`config.mk`:
```
export PLATFORM = ihp-sg13g2
export DESIGN_NAME = bit_count_accumulator
export DESIGN_NICKNAME = d
export VERILOG_FILES = /design/src/rtl/bit_count_pkg.sv /design/src/rtl/bit_count_accumulator_popcount.sv /design/src/rtl/bit_count_accumulator.sv
export SDC_FILE = /design/constraint.sdc
export NUM_CORES = 1
export LEC_CHECK = 0
export ABC_AREA = 1
export BUFFER_PORTS_ARGS = -buffer_cell sg13g2_buf_2
export CAP_MARGIN = 20
export CORE_ASPECT_RATIO = 1.5
export CORE_UTILIZATION = 40
export CTS_CLUSTER_DIAMETER = 120
export CTS_CLUSTER_SIZE = 5
export DETAILED_ROUTE_END_ITERATION = 7
export SLEW_MARGIN = 15
export SYNTH_ARGS = -nofsm -noshare
export SYNTH_HDL_FRONTEND = slang
export SYNTH_SLANG_ARGS = --single-unit
```
`constraint.sdc`:
```
create_clock -name clk -period 4.1 [get_ports clk]
set_clock_uncertainty 0.15 [all_clocks]
set_input_delay 0.615 -clock clk [delete_from_list [all_inputs] [get_ports clk]]
set_output_delay 0.615 -clock clk [all_outputs]
set_load 0.01 [all_outputs]
```
`src/rtl/bit_count_pkg.sv`:
```
// Shared types and elaboration-time helpers for the streaming bit counter.
package bit_count_pkg;

    typedef enum logic [1:0] {
        IDLE  = 2'd0,
        COUNT = 2'd1,
        DONE  = 2'd2
    } bc_state_t;

    // Ceiling log2 for sizing counters at elaboration; clog2(1) is 0.
    function automatic int clog2(input int value);
        int r;
        r = 0;
        for (int i = 0; i < 31; i++) begin
            if ((1 << i) < value) begin
                r = i + 1;
            end
        end
        return r;
    endfunction

endpackage

```
`src/rtl/bit_count_accumulator_popcount.sv`:
```
// Purpose: population count of one CHUNK-bit slice.
// Latency: combinational.
// Backpressure: none, pure function of its input.
module popcount_chunk
    import bit_count_pkg::*;
#(
    parameter int CHUNK = 8,
    localparam int CNT_W = clog2(CHUNK + 1)
) (
    input  logic [CHUNK-1:0] in,
    output logic [CNT_W-1:0] count
);

    always_comb begin
        count = '0;
        for (int i = 0; i < CHUNK; i++) begin
            count = count + CNT_W'(in[i]);
        end
    end

endmodule

```
`src/rtl/bit_count_accumulator.sv`:
```
// Purpose: per-frame set/clear bit total, CHUNK bits counted per cycle.
// Latency: last word accepted at t -> total valid in cycle t+WIDTH/CHUNK+1.
// Backpressure: in_ready low while counting or holding a total; total held until out_ready.
module bit_count_accumulator
    import bit_count_pkg::*;
#(
    parameter int WIDTH     = 32,
    parameter int CHUNK     = 8,
    parameter int ACC_WIDTH = 16
) (
    input  logic                 clk,
    input  logic                 reset,
    input  logic                 in_valid,
    output logic                 in_ready,
    input  logic [WIDTH-1:0]     in_data,
    input  logic                 in_last,
    input  logic                 in_mode,
    output logic                 out_valid,
    input  logic                 out_ready,
    output logic [ACC_WIDTH-1:0] out_count,
    output logic                 out_ovf
);

    // WIDTH must be an integer multiple of CHUNK.
    localparam int NCHUNK = WIDTH / CHUNK;
    localparam int IDX_W  = (NCHUNK > 1) ? clog2(NCHUNK) : 1;
    localparam int CNT_W  = clog2(CHUNK + 1);
    localparam int SUM_W  = ACC_WIDTH + 1;
    localparam logic [IDX_W-1:0] IDX_LAST = IDX_W'(NCHUNK - 1);

    bc_state_t              state;
    logic [WIDTH-1:0]       word;
    logic                   word_last;
    logic [IDX_W-1:0]       idx;
    logic [ACC_WIDTH-1:0]   acc;
    logic                   ovf;

    logic [CHUNK-1:0]       chunk;
    logic [CNT_W-1:0]       chunk_cnt;
    logic [SUM_W-1:0]       sum;
    logic [ACC_WIDTH-1:0]   acc_nxt;
    logic                   ovf_nxt;

    always_comb begin
        chunk = CHUNK'(word >> (CHUNK * idx));
    end

    popcount_chunk #(
        .CHUNK (CHUNK)
    ) u_popcount (
        .in    (chunk),
        .count (chunk_cnt)
    );

    // One extra sum bit makes overflow visible as the carry-out.
    always_comb begin
        sum     = SUM_W'(acc) + SUM_W'(chunk_cnt);
        acc_nxt = sum[ACC_WIDTH-1:0];
        ovf_nxt = ovf;
        if (sum[ACC_WIDTH]) begin
            acc_nxt = '1;
            ovf_nxt = 1'b1;
        end
    end

    always_ff @(posedge clk) begin
        if (reset) begin
            state     <= IDLE;
            word      <= '0;
            word_last <= 1'b0;
            idx       <= '0;
            acc       <= '0;
            ovf       <= 1'b0;
            in_ready  <= 1'b1;
            out_valid <= 1'b0;
            out_count <= '0;
            out_ovf   <= 1'b0;
        end else begin
            case (state)
                IDLE: begin
                    if (in_valid && in_ready) begin
                        word      <= in_mode ? ~in_data : in_data;
                        word_last <= in_last;
                        idx       <= '0;
                        in_ready  <= 1'b0;
                        state     <= COUNT;
                    end
                end
                COUNT: begin
                    acc <= acc_nxt;
                    ovf <= ovf_nxt;
                    idx <= idx + 1'b1;
                    if (idx == IDX_LAST) begin
                        idx <= '0;
                        if (word_last) begin
                            // Outputs load from the final sum so they are valid on entry to DONE.
                            out_valid <= 1'b1;
                            out_count <= acc_nxt;
                            out_ovf   <= ovf_nxt;
                            state     <= DONE;
                        end else begin
                            in_ready <= 1'b1;
                            state    <= IDLE;
                        end
                    end
                end
                DONE: begin
                    if (out_ready) begin
                        acc       <= '0;
                        ovf       <= 1'b0;
                        out_valid <= 1'b0;
                        out_count <= '0;
                        out_ovf   <= 1'b0;
                        in_ready  <= 1'b1;
                        state     <= IDLE;
                    end
                end
                default: begin
                    acc       <= '0;
                    ovf       <= 1'b0;
                    out_valid <= 1'b0;
                    in_ready  <= 1'b1;
                    state     <= IDLE;
                end
            endcase
        end
    end

endmodule

```
# After elaboration in Yosys (flattened, before gate mapping)
# Index checks and enable logic that the tools add are counted.
# word_totals
register_bits	73
inputBits	38
out_inout_bits	19
wordCells	70
# classes
addsub	9
n_eq_ne	8
n_shift	1
muxes	29
n_bitwise	2
reduce_logical	11
# ops
operator	count
$mux 16	4
$pmux 16 s3	1
$mux 32	1
$not 32->32	1
$pmux 16 s2	1
$shr 32x5->8	1
$add 4x1->4	6
$add 16x4->17	1
$mux 2	6
$reduce_and 4->1	3
$mux 1	10
$ne 2x2->1 const B	5
$pmux 1 s3	3
$pmux 2 s3	1
$reduce_and 2->1	3
$eq 2x2->1 const B	2
$pmux 2 s2	1
$reduce_bool 2->1	2
$reduce_and 3->1	1
$add 1x1->2	1
$add 2x1->2 const B	1
$eq 2x1->1 const B	1
$logic_not 2->1	1
$pmux 1 s2	1
2 further kinds	2

# Longest topological paths before layout
# Gate-level depths: netlist of the first run.
# logic_depth
word_depth	13
ltp_mapped	32
ltp_nobuf	30

# Cells and area by module
# A second synthesis of the first run with hierarchy kept.
# hier_totals
cells_unflattened	515
hier_area_um2	7743.5
# modules_own_cells
module	instances	cells_per_inst	area_per_inst_um2	seq_area_each_um2
bit_count_accumulator	1	471	7357.1	3576.2
popcount_chunk	1	44	386.5	0.0

# Worst setup path before layout of the first run
# OpenSTA, ideal clock, no wires.
# synth_timing
path_type	reg-to-reg
from	register idx[1]
to	register acc[8]
setup_time_ns	0.126
arrival_time_ns	2.674
required_time_ns	3.824
setup_slack_ns	1.150
stages_incl_launch_ff	31
path_buffers	2
synth_period_minus_slack_ns	2.950
path_cell_list	dfrbpq_1 buf_8 inv_8 nor2_2 nand2_2 o21ai_1 nor2_2 inv_2 nand3_1 nand3_1 nand3_1 nand2_1 nand2_1 nand2_1 inv_1 xnor2_1 xnor2_1 nor2b_2 a21oi_2 o21ai_1 nand2_2 nand2_2 nand4_1 nor3_2 nand3_1 nor2_2 nand2b_2 buf_4 o21ai_1 nand2_1 a21oi_1
# synth_between
elab_chain_cells	11
# synth_lines
item	line_no	source
from (decl)	bit_count_accumulator.sv:34	logic [IDX_W-1:0] idx;
from (signal assigned)	bit_count_accumulator.sv:92	idx <= idx + 1'b1;
$shr 32x5->8 *	bit_count_accumulator.sv:45	chunk = CHUNK'(word >> (CHUNK * idx));
$add 1x1->2	bit_count_accumulator_popcount.sv:17	count = count + CNT_W'(in[i]);
$add 4x1->4 (5 in series)	bit_count_accumulator_popcount.sv:17	
$add 4x1->4 *	bit_count_accumulator_popcount.sv:17	
$add 16x4->17 *	bit_count_accumulator.sv:57	sum = SUM_W'(acc) + SUM_W'(chunk_cnt);
$mux 16 *	bit_count_accumulator.sv:60	if (sum[ACC_WIDTH]) begin
$pmux 16 s3 *	bit_count_accumulator.sv:79	case (state)
to (signal assigned)	bit_count_accumulator.sv:90	acc <= acc_nxt;
to (decl)	bit_count_accumulator.sv:35	logic [ACC_WIDTH-1:0] acc;
# Every way passes the cells marked *; elsewhere a longest branch is shown, timed or not.
# A chain may end at the register's enable or synchronous reset.

# Worst setup path after layout of the first run
# layout_timing
from	register idx[1]
to	register out_count[1]
# layout_between
elab_chain_cells	13
word_cells_on_any_way	16
classes_between	add/sub: 8; eq/ne: 2; shift: 1; mux: 4; reduce/logical: 1
# layout_lines
item	line_no	source
$shr 32x5->8	bit_count_accumulator.sv:45	
$add 1x1->2	bit_count_accumulator_popcount.sv:17	
$add 4x1->4 (6 in series)	bit_count_accumulator_popcount.sv:17	
$add 16x4->17	bit_count_accumulator.sv:57	
$mux 16	bit_count_accumulator.sv:60	
$mux 16	bit_count_accumulator.sv:95	if (word_last) begin
$mux 16	bit_count_accumulator.sv:93	if (idx == IDX_LAST) begin
$pmux 16 s2	bit_count_accumulator.sv:79	
to (signal assigned)	bit_count_accumulator.sv:98	out_count <= acc_nxt;
to (decl)	bit_count_accumulator.sv:20	output logic [ACC_WIDTH-1:0] out_count,
# Several ways; a longest one is shown, not always the timed one. The select of a mux whose other input is x is not followed.

==> results of run 1 <==
==> cell type report <==
type | count | share of cell area [%]
clock buffer | 17 | 7.90
clock inverter | 7 | 0.402
inverter | 66 | 4.00
multi-input combinational | 366 | 36.1
sequential | 73 | 37.7
tie | 73 | 5.59
timing repair buffer | 94 | 8.27
==> flip-flops by register name, indices dropped and copies added, names as in the netlist <==
register and cells:
word 32, acc 16, out_count 16, idx 2
state 2, in_ready 1, out_ovf 1, out_valid 1
ovf 1, word_last 1
==> metrics by stage <==
stage                     std cells  hold WS [ns]  instance area [um^2]  setup WS (ns)
after floorplan                 610         0.116                  8180           1.15
after global placement          672         0.130                  8690          0.609
after detailed placement        672         0.133                  8690          0.462
after CTS                       696         0.141                  9480          0.463
after global routing            696         0.150                  9480         0.0329
final                           696         0.139                  9480          0.470
==> worst paths after layout <==
check	end	slack (ns)	depth (start not counted)
worst max register to register	out_count[1]	0.47	28
worst min register to register	word[21]	0.14	2
worst min-delay path	word[21]	0.14	2
worst max-delay path	out_count[1]	0.47	28
==> cell usage in the layout, fill, tap and decap left out, types with 2 or more instances in the layout <==
| master | n |
|---|---|
| tiehi | 73 |
| inv_1 | 70 |
| nor3_2 | 2 |
| nand3_1 | 24 |
| nor2b_1 | 7 |
| a21oi_1 | 85 |
| dfrbpq_1 | 73 |
| nand2_1 | 93 |
| nor2_1 | 28 |
| a21oi_2 | 2 |
| nor2_2 | 3 |
| nand2_2 | 6 |
| a22oi_1 | 8 |
| buf_1 | 38 |
| buf_2 | 56 |
| nor3_1 | 3 |
| nand2b_1 | 6 |
| a221oi_1 | 3 |
| buf_16 | 16 |
| xor2_1 | 34 |
| o21ai_1 | 47 |
| xnor2_1 | 9 |
==> worst max-delay path, delay by kind of cell (launching register included) <==
| family | cells | cell delay [ns] |
|---|---|---|
| and+or+nand+nor | 18 | 2.09 |
| AOI/OAI and AO/OA | 5 | 0.48 |
| buffers and inverters | 4 | 0.46 |
| DFF | 1 | 0.20 |
| xor gates and xnor gates | 1 | 0.17 |
==> cell families (layout without fill, tap and decap cells) <==
logic type | Yosys count | after routing | synth area share [%]
flops | 73 | 73 | 46.7
other cells | 1 | 73 | 0.0948
xor+xnor | 43 | 43 | 8.15
simple gates | 178 | 178 | 18.8
compound gates | 145 | 145 | 17.7
buf+inv | 98 | 184 | 8.51
==> power by group <==
group	total, mW	internal, mW	switching [mW]
registers	1.05	1.03	0.0198
logic	0.314	0.124	0.190
clock network	0.834	0.589	0.245
total	2.20	1.74	0.455
==> per-layer routing <==
layer   routed length [um]  vias up
Metal1                   -     2038
Metal2                7630     1540
Metal3                5180       56
Metal4                 328        0
Metal5                   0        -
==> impl_metrics.env, run 1 <==
export IMPL_grt_busiest_layer="Metal2"
export IMPL_firstDrtPassIters=4
export IMPL_tightest_slew_ns=0.296
export IMPL_cts_repair_resized=0
export IMPL_cts_tree="done"
export IMPL_hold_path_startpoint="word[21]"
export IMPL_netlist_area_mm2=0.00766
export IMPL_cpMaxStageDelayCell="nand3_1"
export IMPL_synth_most_common_cell="nand2_1"
export IMPL_cts_made_buffers=17
export IMPL_antenna_cells=0
export IMPL_grt_pass1_vias=3718
export IMPL_ys_flop_type="dfrbpq_1"
export IMPL_boundaryPins=57
export IMPL_critical_path_arrival_ns=3.65
export IMPL_clkLatencyLatePin_ns=0.30
export IMPL_run_status="finished with violations"
export IMPL_layout_core_utilization_pct=50.7
export IMPL_cts_reportedPaths_clkPinSlew_ns=0.03
export IMPL_violations="fanout limit"
export IMPL_crit_start="idx[1]"
export IMPL_die_y_um=204
export IMPL_seqCellArea_mm2=0.00358
export IMPL_metal2_usage_pct=16.9
export IMPL_gr_total_overflow=0
export IMPL_grt_max_degree=17
export IMPL_startpoint_type="register"
export IMPL_required_ns=4.12
export IMPL_finalSetupTns_ns=0
export IMPL_fillers=1109
export IMPL_cts_setup_buffers=0
export IMPL_cts_path_max_buffers=2
export IMPL_leakagePower_nw=620
export IMPL_rows=44
export IMPL_root_buffer="buf_8"
export IMPL_antenna_found_initial=0
export IMPL_place_congestion=0.489
export IMPL_core_mm2=0.0187
export IMPL_hold_path_class="reg -> reg"
export IMPL_fin_crit_sh_pct=88.5
export IMPL_vias=3634
export IMPL_drt_initial_drc_count=189
export IMPL_worst_setup_path_type="reg -> reg"
export IMPL_layout_drive_gt1_share_pct=13.2
export IMPL_end_kind="register"
export IMPL_p_total_mw=2.20
export IMPL_cp_common_cell="nand3_1"
export IMPL_start_util_pct=41.0
export IMPL_ys_top_cells_by_area="dfrbpq_1 47%, a21oi_1 10%, nand2_1 8.8%"
export IMPL_metal3_usage_pct=9.07
export IMPL_globalRoutemetal4Util_pct=0.135
export IMPL_rsz0062_at_grt="no"
export IMPL_setup_viol=0
export IMPL_crit_fanout=8
export IMPL_drc=0
export IMPL_synth_top_cell_area_share_pct=46.7
export IMPL_yosysTopAreaCell="dfrbpq_1"
export IMPL_nets=729
export IMPL_routed_wl_um=13100
export IMPL_fin_crit_ns=3.63
export IMPL_avgSynthCellArea_um2=14.2
export IMPL_ctsHoldBuffers=0
export IMPL_tap_cells=0
export IMPL_port_buffers=56
export IMPL_synth_seq_cells=73
export IMPL_yosysWarnings=1
export IMPL_ir_worst_vdd_uv=3450
export IMPL_antenna_left=0
export IMPL_rr_startpoint="idx[1]"
export IMPL_yosysUniqueCellTypes=31
export IMPL_dieArea_mm2=0.0303
export IMPL_synthCells=538
export IMPL_ys_seq_area_share_pct=46.7
export IMPL_cap_viol_max_count=0
export IMPL_viasPerCell=5.22
export IMPL_maxSlewViolCount=0
export IMPL_synth_common_cells="93 x nand2_1, 85 x a21oi_1, 73 x dfrbpq_1, 63 x inv_1, 47 x o21ai_1"
export IMPL_max_freq_ghz=0.275
export IMPL_h_tree_depth=4
export IMPL_drv_fanout=1
export IMPL_hold_viol=0
export IMPL_clock_sinks=73
export IMPL_grt_util_all_layers_pct=6.32
export IMPL_wl_per_cell_um=18.9
export IMPL_power_density_mw_per_mm2=232
export IMPL_die_x_um=148
export IMPL_grt_pass1_wl_um=21900
export IMPL_slew_headroom_pct=88.2
export IMPL_slowest_delay_ns=0.24
export IMPL_dp_hpwl_um=10700
export IMPL_area_growth_pct=23.8
export IMPL_multi_input_area_mm2=0.00342
Note: power is estimated with default switching activity, not from simulation.
==> inputs of run 2 (changes only) <==
--- a/config.mk
+++ b/config.mk
@@ -5,14 +5,16 @@
 export SDC_FILE = /design/constraint.sdc
 export NUM_CORES = 1
 export LEC_CHECK = 0
-export ABC_AREA = 1
 export BUFFER_PORTS_ARGS = -buffer_cell sg13g2_buf_2
 export CAP_MARGIN = 20
+export CELL_PAD_IN_SITES_DETAIL_PLACEMENT = 0
+export CELL_PAD_IN_SITES_GLOBAL_PLACEMENT = 1
 export CORE_ASPECT_RATIO = 1.5
 export CORE_UTILIZATION = 40
 export CTS_CLUSTER_DIAMETER = 120
-export CTS_CLUSTER_SIZE = 5
+export CTS_CLUSTER_SIZE = 7
 export DETAILED_ROUTE_END_ITERATION = 7
+export PLACE_DENSITY_LB_ADDON = 0.1
 export SLEW_MARGIN = 15
 export SYNTH_ARGS = -nofsm -noshare
 export SYNTH_HDL_FRONTEND = slang
==> run 2 against run 1 <==
Effect of this change:
- the flow still finishes with violations (fanout limit)
- final cell count decreased by 2.7%
- sequential cell count stayed put
- utilization is 1.1 points lower
- worst hold slack worse by 0.0092 ns
- synthesized cell count is 0.93% lower
- critical path type unchanged
- critical endpoint is now out_count[10]
==> impl_metrics.env, run 2 <==
export IMPL_cts_made_buffers=17
export IMPL_cts_tree="done"
export IMPL_synth_common_cells="96 x nor2_1, 73 x dfrbpq_1, 66 x a21oi_1, 45 x o21ai_1, 41 x xnor2_1"
export IMPL_wl_per_cell_um=23.2
export IMPL_core_mm2=0.0197
export IMPL_tap_cells=0
export IMPL_dieArea_mm2=0.0317
export IMPL_r2r_cells=14
export IMPL_cpMaxStageDelayCell="mux4_1"
export IMPL_viasPerCell=5.70
export IMPL_p_total_mw=2.07
export IMPL_max_freq_ghz=0.299
export IMPL_h_tree_depth=4
export IMPL_hold_path_class="reg -> reg"
export IMPL_hold_path_startpoint="out_count[11]"
export IMPL_synth_most_common_cell="nor2_1"
export IMPL_die_x_um=151
export IMPL_layout_drive_gt1_share_pct=11.2
export IMPL_slew_headroom_pct=81.5
export IMPL_cts_reportedPaths_clkPinSlew_ns=0.03
export IMPL_multi_input_area_mm2=0.00398
export IMPL_netlist_area_mm2=0.00811
export IMPL_ys_seq_area_share_pct=44.1
export IMPL_synth_seq_cells=73
export IMPL_setup_viol=0
export IMPL_cp_common_cell="buf_1"
export IMPL_biggestRegsByFlops="word x32, acc x16, out_count x16"
export IMPL_place_congestion=0.514
export IMPL_largest_register="word"
export IMPL_leakagePower_nw=664
export IMPL_start_util_pct=41.2
export IMPL_mostFrequentLayoutCell="nor2_1"
export IMPL_violations="fanout limit"
export IMPL_rr_startpoint="idx[0]"
export IMPL_fin_crit_ns=3.35
export IMPL_root_buffer="buf_8"
export IMPL_finalSetupTns_ns=0
export IMPL_rows=45
export IMPL_nets=710
export IMPL_fillers=1176
export IMPL_drc=0
export IMPL_cts_setup_buffers=0
export IMPL_firstDrtPassIters=4
export IMPL_clock_sinks=73
export IMPL_vias=3856
export IMPL_clkLatencyLatePin_ns=0.30
export IMPL_startpoint_type="register"
export IMPL_rsz0062_at_grt="no"
export IMPL_synthCells=533
export IMPL_port_buffers=56
export IMPL_tightest_slew_ns=0.464
export IMPL_path_cells="buf_1 -> mux4_1 -> buf_1 -> xor2_1 -> xnor2_1 -> o21ai_1 -> o21ai_1 -> a21o_2 -> and4_1 -> buf_1 -> buf_1 -> and3_1 -> nor3_1 -> o21ai_1"
export IMPL_ys_top_cells_by_area="dfrbpq_1 44%, nor2_1 8.6%, a21oi_1 7.4%"
export IMPL_die_y_um=209
export IMPL_synth_top_cell_area_share_pct=44.1
export IMPL_grt_max_degree=17
export IMPL_maxSlewViolCount=0
export IMPL_cts_repair_resized=0
export IMPL_boundaryPins=57
export IMPL_largest_reg_flops=32
export IMPL_antenna_found_initial=0
export IMPL_layout_core_utilization_pct=49.6
export IMPL_ctsHoldBuffers=0
export IMPL_routed_wl_um=15700
export IMPL_run_status="finished with violations"
export IMPL_placed_area_mm2=0.00898
export IMPL_cts_path_max_buffers=2
export IMPL_end_kind="register"
export IMPL_crit_start="idx[0]"
export IMPL_antenna_left=0
export IMPL_power_density_mw_per_mm2=212
export IMPL_drt_initial_drc_count=163
export IMPL_area_growth_pct=20.4
export IMPL_crit_fanout=8
export IMPL_yosysWarnings=1
export IMPL_antenna_cells=0
export IMPL_seqCellArea_mm2=0.00358
export IMPL_fin_crit_sh_pct=81.6
export IMPL_hold_viol=0
export IMPL_cap_viol_max_count=0
export IMPL_gr_total_overflow=0
export IMPL_drv_fanout=1
export IMPL_final_area_mm2=0.00976
export IMPL_ys_flop_type="dfrbpq_1"
export IMPL_grt_pass1_wl_um=25400
export IMPL_critical_path_arrival_ns=3.36
export IMPL_yosysTopAreaCell="dfrbpq_1"
export IMPL_slowest_delay_ns=0.37
export IMPL_grt_pass1_vias=4030
export IMPL_avgSynthCellArea_um2=15.2
export IMPL_grt_util_all_layers_pct=7.08
export IMPL_holdPathStages=2
export IMPL_yosysUniqueCellTypes=33
export IMPL_required_ns=4.12
export IMPL_dp_hpwl_um=12600
export IMPL_ir_worst_vdd_uv=8550
export IMPL_worst_setup_path_type="reg -> reg"
export IMPL_final_cell_mix="96 x nor2_1, 73 x dfrbpq_1, 73 x tiehi, 66 x a21oi_1, 56 x buf_2"
-- run 2: area by class of cell --
class	instances	area share, %
Multi-Input combinational cell	392	40.7
Sequential cell	73	36.6
Timing Repair Buffer	91	7.81
Clock buffer	17	7.68
Tie cell	73	5.43
Inverter	24	1.34
Clock inverter	7	0.390
-- run 2: worst paths after layout --
check,to,slack [ns]
max,out_count[10],0.75
min reg2reg,out_count[11],0.13
max reg2reg,out_count[10],0.75
min,out_count[11],0.13
-- run 2: worst max-delay path, delay by kind of cell (launching register included) --
kind	cells	cell delay (ns)
XOR/XNOR	2	0.40
flip-flops	1	0.22
multiplexers	1	0.37
AND/OR/NAND/NOR	3	0.44
buffers and inverters	4	0.87
AO/OA/AOI/OAI	4	0.76
-- run 2: through the flow --
| stage | std cells | hold WS [ns] | worst slack [ns] |
|---|---|---|---|
| floorplan | 605 | 0.123 | 1.58 |
| global placement | 653 | 0.122 | 0.906 |
| detailed placement | 653 | 0.126 | 0.780 |
| CTS | 677 | 0.135 | 0.801 |
| global route | 677 | 0.147 | 0.514 |
| finish | 677 | 0.130 | 0.755 |
-- run 2: metal layers --
metal   GRT usage (%)  wire length (um)  vias to the layer above
Metal1              -                 -                     2085
Metal3           9.56              5960                       72
Metal4          0.214               645                        0
Metal5              0                 0                        -
Metal2           19.9              9130                     1699
-- run 2: kinds of logic (layout without fill, tap and decap cells) --
group / Yosys count / after routing / share of synthesized area [%]
simple gates: 201 / 201 / 20.4
compound gates: 134 / 134 / 15.9
flops: 73 / 73 / 44.1
buf+inv: 67 / 139 / 6.76
xor+xnor: 43 / 43 / 7.70
mux: 14 / 14 / 5.10
other cells: 1 / 73 / 0.0895
-- run 2: power breakdown --
group | switching (mW) | internal [mW]
Combinational | 0.120 | 0.0875
Clock | 0.248 | 0.588
Sequential | 0.0173 | 1.00
Total | 0.385 | 1.68
==> inputs of run 3 (changes only) <==
==> constraint.sdc (replaced) <==
create_clock -name clk -period 3.5 [get_ports clk]
set_clock_uncertainty 0.15 [all_clocks]
set_input_delay 0.525 -clock clk [delete_from_list [all_inputs] [get_ports clk]]
set_output_delay 0.525 -clock clk [all_outputs]
set_load 0.01 [all_outputs]
==> run 3 against run 2 <==
Effect of this change:
- worst hold slack about the same
- utilization increased by 0.11 points
- critical path depth decreased by 1
- first-iteration DRC count increased by 17%
- clock power increased by 17%
- final area increased by 0.22%
- register-to-register slack got worse by 0.34 ns
- maximum frequency increased by 8.3%
- final cell count increased by 0.44%
- setup slack got worse by 0.34 ns
- the run still ends with fanout limit unresolved
==> impl_metrics.env, run 3 (same netlist as run 2, synthesis figures left out) <==
export IMPL_run_status="finished with violations"
export IMPL_violations="fanout limit"
export IMPL_port_buffers=56
export IMPL_power_density_mw_per_mm2=247
export IMPL_wl_per_cell_um=22.8
export IMPL_vias=3795
export IMPL_cts_made_buffers=17
export IMPL_antenna_left=0
export IMPL_cp_top_family="compound AO/OA/AOI/OAI gates"
export IMPL_slowest_delay_ns=0.40
export IMPL_rr_startpoint="idx[0]"
export IMPL_final_cell_mix="96 x nor2_1, 73 x dfrbpq_1, 73 x tiehi, 66 x a21oi_1, 56 x buf_2"
export IMPL_antenna_cells=0
export IMPL_finalSetupTns_ns=0
export IMPL_dr_wl_metal4_um=782
export IMPL_area_growth_pct=20.7
export IMPL_required_ns=3.53
export IMPL_rsz0062_at_grt="no"
export IMPL_crit_fanout=8
export IMPL_dp_hpwl_um=12500
export IMPL_sw_frac_of_total_pct=18.4
export IMPL_hold_viol=0
export IMPL_cts_repair_resized=0
export IMPL_reg2reg_slack_ns=0.41
export IMPL_biggestRegsByFlops="word x32, acc x16, out_count x16"
export IMPL_holdPathStages=2
export IMPL_start_util_pct=41.2
export IMPL_routed_wl_metal3_um=6030
export IMPL_largest_register="word"
export IMPL_gr_total_overflow=0
export IMPL_antenna_found_initial=0
export IMPL_cpMaxStageDelayCell="dfrbpq_1"
export IMPL_boundaryPins=57
export IMPL_p_clk_share_pct=40.4
export IMPL_fin_crit_ns=3.09
export IMPL_cts_reportedPaths_clkPinSlew_ns=0.03
export IMPL_cts_setup_buffers=0
export IMPL_p_seq_share_pct=49.7
export IMPL_drv_fanout=1
export IMPL_routed_wl_um=15500
export IMPL_core_mm2=0.0197
export IMPL_fillers=1187
export IMPL_cap_viol_max_count=0
export IMPL_tap_cells=0
export IMPL_max_freq_ghz=0.324
export IMPL_clock_sinks=73
export IMPL_end_kind="register"
export IMPL_fin_crit_sh_pct=88.2
export IMPL_hold_end="out_count[9]"
export IMPL_layout_drive_gt1_share_pct=11.2
export IMPL_viasPerCell=5.58
export IMPL_holdWs_ns=0.130
export IMPL_cp_common_cell="o21ai_1"
export IMPL_nets=713
export IMPL_drt_initial_drc_count=191
export IMPL_dieArea_mm2=0.0317
export IMPL_r2r_end="out_count[7]"
export IMPL_die_x_um=151
export IMPL_setup_viol=0
export IMPL_wl_metal2_um=8680
export IMPL_h_tree_depth=4
export IMPL_worst_setup_path_type="reg -> reg"
export IMPL_path_cells="mux4_1 -> buf_1 -> xor2_1 -> xnor2_1 -> o21ai_1 -> o21ai_1 -> a21o_2 -> and4_1 -> buf_1 -> buf_1 -> nand2_1 -> o21ai_1 -> o21ai_1"
export IMPL_p_comb_share_pct=9.9
export IMPL_power_internal_mw=1.97
export IMPL_firstDrtPassIters=4
export IMPL_grt_pass1_vias=3963
export IMPL_grt_pass1_wl_um=24900
export IMPL_r2r_cells=13
export IMPL_startpoint_type="register"
export IMPL_clkLatencyLatePin_ns=0.30
export IMPL_ir_worst_vdd_uv=2430
export IMPL_rows=45
export IMPL_grt_util_all_layers_pct=6.91
export IMPL_cts_tree="done"
export IMPL_slew_headroom_pct=80.4
export IMPL_die_y_um=209
export IMPL_critical_path_arrival_ns=3.11
export IMPL_hold_path_startpoint="out_count[9]"
export IMPL_hold_path_class="reg -> reg"
export IMPL_place_congestion=0.523
export IMPL_grt_max_degree=17
export IMPL_leakagePower_nw=662
export IMPL_tightest_slew_ns=0.491
export IMPL_maxSlewViolCount=0
export IMPL_drc=0
export IMPL_p_sw_uw=445
export IMPL_cts_path_max_buffers=2
export IMPL_ctsHoldBuffers=0
export IMPL_largest_reg_flops=32
export IMPL_cp_num_buf_inv=3
export IMPL_root_buffer="buf_8"
export IMPL_mostFrequentLayoutCell="nor2_1"
## run 3: worst reg2reg max path, stage delays in order (launching register included)
cell and delay, ns:
dfrbpq_1 0.40, mux4_1 0.36, buf_1 0.15, xor2_1 0.13
xnor2_1 0.27, o21ai_1 0.20, o21ai_1 0.28, a21o_2 0.19
and4_1 0.22, buf_1 0.17, buf_1 0.15, nand2_1 0.11
o21ai_1 0.12, o21ai_1 0.06
## run 3: worst max path at each step
| stage | to | slack (ns) | depth (start not counted) | startpoint |
|---|---|---|---|---|
| floorplan | out_count[14] | 0.98 | 15 | idx[0] |
| global placement | out_count[10] | 0.56 | 13 | idx[0] |
| detailed placement | out_count[10] | 0.46 | 13 | idx[0] |
| CTS | out_count[10] | 0.45 | 13 | idx[0] |
| global route | out_count[12] | 0.17 | 11 | idx[0] |
| finish | out_count[7] | 0.41 | 13 | idx[0] |
## run 3: final cells by class
type,count,area (um^2),share of cell area (%)
Clock inverter,7,38.1,0.389
Inverter,24,131,1.34
Tie cell,73,530,5.41
Multi-Input combinational cell,392,3980,40.6
Timing Repair Buffer,94,784,8.01
Clock buffer,17,749,7.66
Sequential cell,73,3580,36.5
## run 3: layer usage
metal,vias to the layer above,part of all wire [%],global-route usage [%]
Metal1,2087,-,-
Metal5,-,0,0
Metal4,0,5.0,0.143
Metal2,1626,56,18.9
Metal3,82,39,9.77
## run 3: power groups by stage
stage	sequential [mW]	clock, mW	combinational (mW)
after floorplan	1.20	0	0.195
after global placement	1.21	0	0.237
after detailed placement	1.21	0	0.239
after CTS	1.20	0.999	0.240
after global routing	1.20	1.03	0.270
final	1.20	0.976	0.238
## run 3: metrics by stage
| step | cell area (um^2) | instances | power, mW | util (%) | setup slack, ns |
|---|---|---|---|---|---|
| 5_1_grt | 9790 | 680 | 2.51 | 49.7 | 0.169 |
| 6_report | 9790 | 680 | 2.41 | 49.7 | 0.412 |
| 3_3_place_gp | 9000 | 656 | 1.45 | 45.7 | 0.565 |
| 4_1_cts | 9790 | 680 | 2.44 | 49.7 | 0.449 |
| 3_5_place_dp | 9000 | 656 | 1.45 | 45.7 | 0.456 |
| 2_1_floorplan | 8630 | 605 | 1.39 | - | 0.980 |
